**config.mk**
```make
export PLATFORM = asap7
export DESIGN_NAME = multdiv_sequencer
export DESIGN_NICKNAME = d
export VERILOG_FILES = /design/src/rtl/multdiv_sequencer.sv
export SDC_FILE = /design/constraint.sdc
export NUM_CORES = 1
export LEC_CHECK = 0
export BUFFER_PORTS_ARGS = -buffer_cell BUFx2_ASAP7_75t_R
export CORE_MARGIN = 0.5
export CORE_UTILIZATION = 48
export CORNER = TC
export CTS_CLUSTER_SIZE = 25
export DETAILED_ROUTE_END_ITERATION = 8
export MAX_ROUTING_LAYER = M5
export PLACE_DENSITY = 0.8
export SYNTH_ARGS = -nofsm -noshare
export SYNTH_HDL_FRONTEND = slang
export SYNTH_SLANG_ARGS = --single-unit
```
**constraint.sdc**
```tcl
# times in ps, capacitances in fF
create_clock -name clock -period 300 [get_ports clock]
set_clock_uncertainty 15 [all_clocks]
set_input_delay 0 -clock clock [delete_from_list [all_inputs] [get_ports clock]]
set_output_delay 0 -clock clock [all_outputs]
set_load 2 [all_outputs]
```
**src/rtl/multdiv_sequencer.sv**
```systemverilog
// Execute-stage sequencer for the shared multi-cycle multiplier/divider.
// Detects R-type mul/div in X, stalls the pipe, issues a start pulse and returns writeback data.
module multdiv_sequencer #(
  parameter int unsigned TIMEOUT    = 40,
  parameter int unsigned MUL_STATUS = 4,
  parameter int unsigned DIV_STATUS = 5
) (
  input  logic        clock,
  input  logic        reset,
  input  logic [31:0] x_instruction,
  input  logic [31:0] x_operandA,
  input  logic [31:0] x_operandB,
  input  logic        md_resultRDY,
  input  logic        md_exception,
  input  logic [31:0] md_result,
  output logic        ctrl_MULT,
  output logic        ctrl_DIV,
  output logic [31:0] md_opA,
  output logic [31:0] md_opB,
  output logic        stall,
  output logic        busy,
  output logic        md_done,
  output logic [31:0] wb_data,
  output logic [4:0]  wb_reg,
  output logic        wb_wren,
  output logic [1:0]  state_dbg
);

  localparam int CNT_W = $clog2(TIMEOUT + 1);
  localparam logic [CNT_W-1:0] CNT_LAST = CNT_W'(TIMEOUT - 1);

  typedef enum logic [1:0] {
    S_IDLE  = 2'd0,
    S_ISSUE = 2'd1,
    S_WAIT  = 2'd2,
    S_DONE  = 2'd3
  } state_t;

  state_t state_q, state_d;

  logic [CNT_W-1:0] counter_q;
  logic [31:0]      opa_q, opb_q, result_q;
  logic [4:0]       rd_q;
  logic             op_div_q, exc_q;

  logic [4:0] opcode, aluop, rd;
  logic       is_mul, is_div, is_md;
  logic       unused_bits;

  assign opcode      = x_instruction[31:27];
  assign rd          = x_instruction[26:22];
  assign aluop       = x_instruction[6:2];
  assign is_mul      = (opcode == 5'b00000) && (aluop == 5'b00110);
  assign is_div      = (opcode == 5'b00000) && (aluop == 5'b00111);
  assign is_md       = is_mul || is_div;
  assign unused_bits = ^{x_instruction[21:7], x_instruction[1:0]};

  // Handshake with the multdiv unit: ctrl_MULT/ctrl_DIV is a single-cycle start
  // (no back-pressure); md_resultRDY is the valid for md_result/md_exception and
  // is only honoured in WAIT, so a stale RDY seen during ISSUE is ignored.
  always_ff @(posedge clock) begin
    if (reset) state_q <= S_IDLE;
    else       state_q <= state_d;
  end

  always_comb begin
    state_d   = state_q;
    stall     = 1'b0;
    ctrl_MULT = 1'b0;
    ctrl_DIV  = 1'b0;
    md_done   = 1'b0;
    wb_data   = 32'd0;
    wb_reg    = 5'd0;
    wb_wren   = 1'b0;
    busy      = (state_q != S_IDLE);
    case (state_q)
      S_IDLE: begin
        if (is_md) begin
          stall   = 1'b1;
          state_d = S_ISSUE;
        end
      end
      S_ISSUE: begin
        stall     = 1'b1;
        ctrl_MULT = !op_div_q;
        ctrl_DIV  = op_div_q;
        state_d   = S_WAIT;
      end
      S_WAIT: begin
        stall = 1'b1;
        if (md_resultRDY || (counter_q == CNT_LAST)) state_d = S_DONE;
      end
      S_DONE: begin
        md_done = 1'b1;
        state_d = S_IDLE;
        if (exc_q) begin
          wb_reg  = 5'd30;
          wb_data = op_div_q ? 32'(DIV_STATUS) : 32'(MUL_STATUS);
          wb_wren = 1'b1;
        end else begin
          wb_reg  = rd_q;
          wb_data = result_q;
          wb_wren = (rd_q != 5'd0);
        end
      end
      default: state_d = S_IDLE;
    endcase
  end

  always_ff @(posedge clock) begin
    if (reset) begin
      counter_q <= '0;
      opa_q     <= 32'd0;
      opb_q     <= 32'd0;
      result_q  <= 32'd0;
      rd_q      <= 5'd0;
      op_div_q  <= 1'b0;
      exc_q     <= 1'b0;
    end else begin
      case (state_q)
        S_IDLE: begin
          if (is_md) begin
            opa_q    <= x_operandA;
            opb_q    <= x_operandB;
            rd_q     <= rd;
            op_div_q <= is_div;
          end
        end
        S_ISSUE: counter_q <= '0;
        S_WAIT: begin
          counter_q <= counter_q + 1'b1;
          // RDY on the final WAIT cycle still wins over the timeout.
          if (md_resultRDY) begin
            result_q <= md_result;
            exc_q    <= md_exception;
          end else if (counter_q == CNT_LAST) begin
            exc_q    <= 1'b1;
          end
        end
        default: ;
      endcase
    end
  end

  assign md_opA    = opa_q;
  assign md_opB    = opb_q;
  assign state_dbg = state_q;

endmodule

```
# Yosys cells after proc, flatten, opt, wreduce, memory -nomap -nowiden
# Cells that the tools add are included.
# totals
reg_bits,111
input_bits,132
output_inout_bits,109
elab_cells,51
# op_classes
add_sub_neg,1
n_eq_ne,8
n_mux,18
reduce_logical,16
# op_table
op,n
2-to-1 mux 32 bit,2
case mux 6 bit (2 select lines),1
equality test 5 x 3 -> 1 bit (second input constant),2
2-to-1 mux 5 bit,2
2-to-1 mux 1 bit,9
case mux 2 bit (4 select lines),1
AND reduction 2 bit,4
adder 6 x 1 -> 6 bit (second input constant),1
equality test 6 bit (second input constant),1
nonzero test 2 bit,3
zero test 5 bit,1
nonzero test 5 bit,1
equality test 2 bit (second input constant),2
2-to-1 mux 2 bit,2
!= test 2 bit (second input constant),2
equality test 2 x 1 -> 1 bit (second input constant),1
logical AND 1 bit,2
zero test 2 bit,1
logical OR 1 bit,2
case mux 1 bit (2 select lines),1
OR reduction 2 bit,1
zero test 1 bit,1

# Depth between registers and ports, before layout
# Gate-level depths: netlist (run 1).
# depth
depth_word,5
depth_mapped,7

# Worst setup path after synthesis (run 1)
# No wires, ideal clock.
# synth_timing
kind,flip-flop to flip-flop
startpoint,"register state_q[0], in the netlist state_dbg[0]"
endpoint,register result_q[10]
setup_time_ps,20.1
arrival_ps,230.2
t_required_ps,264.9
setup_slack_ps,34.7
path_stages_with_launch,7
path_buffers,2
period_less_slack_ps,265.3
cell_sequence,DFFHQNx1 -> INVx2 -> OR3x1 -> BUFx2 -> BUFx3 -> NAND2x1 -> OA211x2
# synth_via
elab_chain_len,2
# synth_rtl
element,line_no,source
from (decl),39,"state_t state_q, state_d;"
from (signal assigned),63,else state_q <= state_d;
equality test 2 bit,120,case (state_q)
AND reduction 2 bit (no line),-,
to (signal assigned),134,result_q <= md_result;
to (decl),42,"logic [31:0] opa_q, opb_q, result_q;"
# Every way passes these cells.
# A chain may end at the register's enable or synchronous reset.

# Final worst setup path (run 1)
# layout_timing
startpoint,"register state_q[0], in the netlist state_dbg[0]"
endpoint,register result_q[8]
# The elaborated chain is that of the path after synthesis.

==> flow_results.org, run 1 <==
** Run
- Count of max-cap constraint violations :: 0

** Routing
- First DRT Iteration DRCs :: 140
- Via count normalized by instance count :: 6.62
- Before antenna repair, the detailed router went through 4 iterations.
- In this run the remaining antenna-violating nets after routing total 0.
- Detail-routed net length per standard cell :: 2.07 um
- Via count :: 7927
- Total detailed-routing wirelength :: 2480 um
- For this run, design rule violations remaining after detail routing come to 0.

** Clock tree
- Number of CTS-inserted buffers :: 9
- TritonCTS built the clock tree.
- The clock passes through at most 2 buffers.
- After clock tree synthesis, the clock-pin slew on the worst setup and hold paths is 31 ps.
- Clock latency on the worst-skew pair :: 68 ps
- Number of levels in the clock H-tree :: 3
- Root buffer selected by CTS :: BUFx4
- The clock net in this run drives a total of 111 sinks.

** STA
- Setup violations remaining at the end of the flow were counted as 33.
- Once routing completed, OpenROAD measured the worst setup slack at -8.06 ps.
- Subtracting the final worst setup slack from the clock period gives 308 ps.
- Setup repair after global routing could not meet its margin everywhere.
- Fin. Hold Viols :: 0
- Worst slew pin tran :: 80.3 ps
- Setup total negative slack on the finished layout was measured at -107 ps.
- Final worst path period share :: 1.03
- The tightest hold path in the finished design has a slack of 5.54 ps.
- Final slew viol count :: 0
- Remaining max-slew budget at the tightest pin :: 0.749
- FMAX :: 3250 MHz

** Setup path
- Type of the setup path with the least slack :: reg -> reg
- Arr. time, crit path :: 351 ps
- Endpoint kind of the worst setup timing path :: register
- Of all nets on the critical path, the largest fanout is 32.
- The worst setup path is launched from a register.
- At the worst endpoint, the required time is 343 ps.

** Power
- Summed over all nets, the switching power comes to 192 uW.
- Internal Power :: 678 uW
- Dividing total power by cell area gives a power density of 7310 nW/um2.
- Share of power burned in registers :: 0.501
- Summed over all cells, the static leakage comes to 130 nW.
- Clock network power share :: 0.367
- Combinational power share :: 0.132
- Of the total power, the share spent switching nets is 0.220.
- Worst ir drop on vdd :: 3750 uV

** Finish
- Non-filler cells in the finished layout :: 1198
- For this run, the post-layout net count is 1237.
- Number of fillers in the final layout :: 486
- The area growth from synthesis to layout is 70.0%.
- The repair_antennas step left the layout with diodes totalling 0.
- Fraction of final layout cells sized beyond drive strength 1 :: 0.695

** Synthesis
- Library cell with the largest summed area after synthesis :: DFFHQNx1
- Most repeated cell in the gate-level netlist after synthesis :: DFFHQNx1
- Synthesized instance count :: 537
- The share of the Yosys chip area taken by registers is 0.463.
- Async set-reset flop share out of synthesis :: 0
- Post-Syn Nets :: 669
- Mapped cell area :: 70.0 um2
- Ranked by instance count, the synthesized netlist is headed by DFFHQNx1, OA211x2, INVx1.
- Leading post-synthesis cells by cell area :: DFFHQNx1, OA211x2, OR3x1, INVx1, NAND2x1
- After synthesis, the mean cell area works out to 0.130 um2.
- The share of synthesized area in the top cell type comes to 0.463.
- Yosys Warn Count :: 1
- The synthesized design contains 111 register bits.
- In this run, distinct cell masters in the synthesized netlist total 25.
- Primary FF master, synth :: DFFHQNx1

** Placement
- At the end of routability-driven placement, the weighted congestion stood at 0.652.
- Dpl cells :: 815
- Count of port buffers added during placement :: 223
- Pre-CTS WS :: 20.4 ps
- Summed over all nets, the half-perimeter wirelength after detailed placement is 1110 um.

** GRT
- M2 routing resource usage after global routing :: 0.271
- In this run the most used layer during global routing was M3.
- Sum of overflow across all layers after global routing :: 0
- Entering global routing, the biggest net connects 66 pins.
- Vias in the first global route :: 6486
- The first global-routing pass estimated 2900 um of wire.
- For this run, global-route usage on M3 was measured as 0.272.
- GR Util M4 :: 0.0593
- In the global route stage, overall resource usage came out at 0.173.

** Die
- The floorplan step defined a core boundary enclosing 142 um2.
- Die Ht :: 13.1 um
- Die Outline Area :: 171 um2
- The initial utilization of the core area, before any placement, comes to 0.491.
- Die Span X :: 13.1 um
- In this run the core area contains 44 standard-cell rows.
- 241 I/O pins were placed.

** Status
- Status :: finished, violations left
- The final reports fail on negative setup slack.

** Min path
- Type of the most critical hold path :: in -> reg
-- worst max-delay path, cell delays in order (launching register included) --
cell and delay, ps:
DFFHQNx1 70, BUFx6f 24, BUFx3 26, INVx2 17, OR3x2 46, BUFx4f 41, NAND2x1 20, OA211x2 30
-- cells by family after synthesis --
group	after synthesis	share of synthesized area
simple gates	170	0.217
buf+inv	132	0.116
compound gates	123	0.202
flops	111	0.463
xor+xnor	1	0.00229
-- state kept, by name (all words and copies together), names as in the netlist --
signal / flops
md_opA: 32
counter_q: 6
exc_q: 1
result_q: 32
md_opB: 32
rd_q: 5
op_div_q: 1
state_dbg: 2
-- path summary, 6_finish.rpt --
path / start / end / slack [ps] / cells after the start
max: state_dbg[0]$_SDFFE_PP0P_ / result_q[8]$_SDFFE_PP0P_ / -8 / 7
min: md_resultRDY / state_dbg[0]$_SDFFE_PP0P_ / 6 / 5
max reg2reg: state_dbg[0]$_SDFFE_PP0P_ / result_q[8]$_SDFFE_PP0P_ / -8 / 7
min reg2reg: counter_q[5]$_SDFFE_PP0P_ / counter_q[5]$_SDFFE_PP0P_ / 55 / 2
-- final cells by class --
class | instances | area [um2] | share of cell area
flip-flops and latches | 111 | 32.4 | 0.272
repair buffers | 605 | 46.9 | 0.395
clock inverters | 1 | 0.102 | 0.000858
inverters | 84 | 3.75 | 0.0315
well taps | 88 | 2.57 | 0.0216
clock buffers | 15 | 2.49 | 0.0210
multi-input cells | 294 | 30.7 | 0.258
-- layout by cell type, fill, tap and decap left out, types with 3 or more instances in the layout --
master | synthesis | final
AND2x2 | 5 | 5
AND3x1 | 6 | 6
AND4x1 | 3 | 3
AOI21x1 | 5 | 5
BUFx2 | 22 | 552
BUFx24 | 0 | 3
BUFx3 | 17 | 25
BUFx4 | 0 | 9
BUFx6f | 9 | 26
DFFHQNx1 | 111 | 111
INVx1 | 82 | 81
NAND2x1 | 38 | 37
NOR2x1 | 31 | 13
NOR2x2 | 1 | 19
OA211x2 | 105 | 105
OA21x2 | 10 | 10
OR3x1 | 76 | 75
-- power by group through the flow --
stage / clock [mW] / combinational (mW) / sequential [mW]
global route: 0.331 / 0.118 / 0.436
global placement: 0 / 0.0425 / 0.456
detailed placement: 0 / 0.0428 / 0.456
CTS: 0.315 / 0.0747 / 0.436
finish: 0.319 / 0.115 / 0.436
floorplan: 0 / 0.0176 / 0.456
-- per-stage QoR --
step                power (mW)  instance area, um2  utilization
finish                   0.870                 119        0.835
global route             0.885                 119        0.835
CTS                      0.826                 103        0.722
detailed placement       0.499                86.3        0.606
global placement         0.498                86.3        0.606
floorplan                0.473                70.0            -
-- what timing repair did --
| action | in CTS | in global routing |
|---|---|---|
| pin swaps | 2 | 0 |
| gates resized for setup | 26 | 60 |
| hold buffers | 169 | 189 |
| gates cloned | 3 | 2 |
| setup buffers | 4 | 0 |
| endpoints found under the setup margin | 32 | 66 |
| hold endpoints to repair | 111 | 82 |
-- layer usage --
layer	vias to the layer above	wire (um)
M5	0	105
M6	0	0
M3	791	1300
M2	4052	738
M1	2947	-
M4	137	332
M7	-	0
Power figures use the tool's default switching activity.
==> inputs of run 2 (changes only) <==
--- a/config.mk
+++ b/config.mk
@@ -7,12 +7,12 @@
 export LEC_CHECK = 0
 export BUFFER_PORTS_ARGS = -buffer_cell BUFx2_ASAP7_75t_R
 export CORE_MARGIN = 0.5
-export CORE_UTILIZATION = 48
+export CORE_UTILIZATION = 43
 export CORNER = TC
 export CTS_CLUSTER_SIZE = 25
 export DETAILED_ROUTE_END_ITERATION = 8
 export MAX_ROUTING_LAYER = M5
-export PLACE_DENSITY = 0.8
+export PLACE_DENSITY = 0.73
 export SYNTH_ARGS = -nofsm -noshare
 export SYNTH_HDL_FRONTEND = slang
 export SYNTH_SLANG_ARGS = --single-unit
==> run 2 against run 1 <==
  * The flow now finishes without violations
  * Critical path depth is 1 lower
  * Highest routed layer unchanged
  * Register-to-register slack better by 9 ps
  * First-iteration DRC count is 17% higher
  * Critical path type unchanged
  * Largest cell class unchanged
  * Total power is 7.3% lower
==> flow_results.org, run 2 (same netlist as run 1, synthesis figures left out) <==
** Setup path
- Top fanout value on the critical path :: 40
- CP Launch Type :: register
- Type of the setup path with the least slack :: reg -> reg
- STA puts the critical path data required time at 351 ps.
- Arr. time, crit path :: 350 ps
- Endpoint kind of the worst setup timing path :: register

** Finish
- Leading cell type in the layout, fill and taps excluded :: BUFx2
- Once layout is complete, the cells apart from fillers number 1202.
- The number of antenna diodes in the final layout is 0.
- Of the cells placed in the final design, the portion with a size suffix greater than 1 is 0.691.
- Number of fillers in the final layout :: 659
- Most used cells in the layout excluding fill and tap cells :: BUFx2, DFFHQNx1, OA211x2, INVx1, OR3x1
- For this run, the post-layout net count is 1235.
- The area growth from synthesis to layout is 68.3%.

** Die
- From bottom edge to top edge, the die measures 13.8 um.
- Floorplan core area :: 161 um2
- I/O pin cnt :: 241
- From left edge to right edge, the die measures 13.8 um.
- Starting Density :: 0.435
- Die Outline Area :: 189 um2
- The initialized floorplan defines 47 standard-cell rows.

** Routing
- Dividing the detail-routed wire length by the instance count gives 1.93 um.
- The final route contains 7712 vias.
- Detailed-router iteration count before antenna repair :: 4
- ANT nets after route :: 0
- Via count normalized by instance count :: 6.42
- First DRT Iteration DRCs :: 164
- Detailed routing placed a total of 274 um of wire on M4.
- Routed wl M3 :: 1210 um
- The final layout contains routed wiring with a total length of 2320 um.
- After detailed routing, the wire length on M2 is 733 um.
- In the routed design, unresolved DRC markers number 0.

** STA
- The routed design could run at a clock period as short as 299 ps.
- Remaining max-slew budget at the tightest pin :: 0.731
- Final slew viol count :: 0
- Setup repair after global routing could not meet its margin everywhere.
- Worst slew pin tran :: 86.2 ps
- Worst Slack Setup Final :: 0.977 ps
- The hold violation count in the final report was 0.
- Of the available clock period, the critical path in the final layout requires 0.997.
- Derived from the worst setup path, the maximum achievable clock frequency is 3340 MHz.
- Setup violations remaining at the end of the flow were counted as 0.

** Power
- For this design the ratio of total power to cell area is 6850 nW/um2.
- Leakage dissipation :: 124 nW
- Power, Total :: 806 uW
- Across the VDD grid, the largest voltage drop is 2760 uV.

** Clock tree
- Clock latency on the worst-skew pair :: 66 ps
- Root buffer selected by CTS :: BUFx4
- TritonCTS built the clock tree.
- Clock tree synthesis found a total of 111 sinks.
- After clock tree synthesis, the clock-pin slew on the worst setup and hold paths is 30 ps.
- Number of levels in the clock H-tree :: 3
- In this run, CTS created clock tree buffers numbering 9.
- The clock passes through at most 2 buffers.

** Placement
- Routability-driven placement finished with a final weighted congestion of 0.610.
- Before CTS, the worst setup slack after placement is 13.0 ps.
- Dpl cells :: 821
- Input and output buffers added on the ports amount to 223.
- Sum of net half-perimeters after detailed placement :: 1130 um

** GRT
- Maximum number of pins on one net before global-route repair :: 55
- GR Util All Layers :: 0.148
- Sum of overflow across all layers after global routing :: 0
- Vias in the first global route :: 6469
- The first global-routing pass estimated 2870 um of wire.

** Min path
- The worst hold path belongs to the class in -> reg.

** Run
- Across the run, the number of max-cap violations was 0.

** Status
- Status :: finished, final reports clean
==> run 2: path summary, 6_finish.rpt <==
path | startpoint | to | slack (ps) | cells after the start
worst max-delay path | state_dbg[0]$_SDFFE_PP0P_ | md_opA[7]$_SDFFE_PP0P_ | 1 | 6
worst min-delay path | md_resultRDY | exc_q$_SDFFE_PP0P_ | 6 | 5
worst max register to register | state_dbg[0]$_SDFFE_PP0P_ | md_opA[7]$_SDFFE_PP0P_ | 1 | 6
worst min register to register | counter_q[5]$_SDFFE_PP0P_ | counter_q[5]$_SDFFE_PP0P_ | 54 | 2
==> run 2: timing repair <==
action                     4_1_cts  5_1_grt
hold buffers                   170      186
cloned                           3        0
setup buffers                    4        2
hold endpoints to repair       111      101
resized for setup               16       67
setup endpoints to repair       32       94
pin swaps                        1        0
==> run 2: final cells by class <==
| class | count | area, um2 | area share |
|---|---|---|---|
| Timing Repair Buffer | 603 | 46.5 | 0.394 |
| Clock inverter | 3 | 0.262 | 0.00223 |
| Sequential cell | 111 | 32.4 | 0.275 |
| Clock buffer | 13 | 1.56 | 0.0132 |
| Tap cell | 94 | 2.74 | 0.0233 |
| Inverter | 84 | 3.79 | 0.0322 |
| Multi-Input combinational cell | 294 | 30.6 | 0.260 |
==> run 2: metal layers <==
metal | vias up | track usage | share of wire
M6 | 0 | - | 0
M4 | 141 | 0.0498 | 0.12
M3 | 657 | 0.220 | 0.52
M7 | - | - | 0
M5 | 0 | 0.0426 | 0.044
M1 | 2943 | - | -
M2 | 3971 | 0.246 | 0.32
==> run 2: where the power goes <==
group	leakage, nW	internal (mW)	switching [mW]
clock	2.27	0.0997	0.146
combinational	97.9	0.0815	0.0429
sequential	24.3	0.436	0.000472
==> run 2: per-stage QoR <==
step	area [um2]	setup TNS, ps	util	hold slack [ps]
global placement	86.4	0	0.536	10.3
global route	118	-83.4	0.731	1.55
detailed placement	86.4	0	0.536	10.7
finish	118	0	0.731	6.30
floorplan	70.0	0	-	-0.00216
CTS	102	0	0.632	-36.1
==> run 2: critical path: stages, from the launching register on <==
cell,delay (ps)
DFFHQNx1,62
BUFx3,24
NAND2x2,10
OR4x2,62
BUFx10,41
OR3x1,36
OA211x2,36
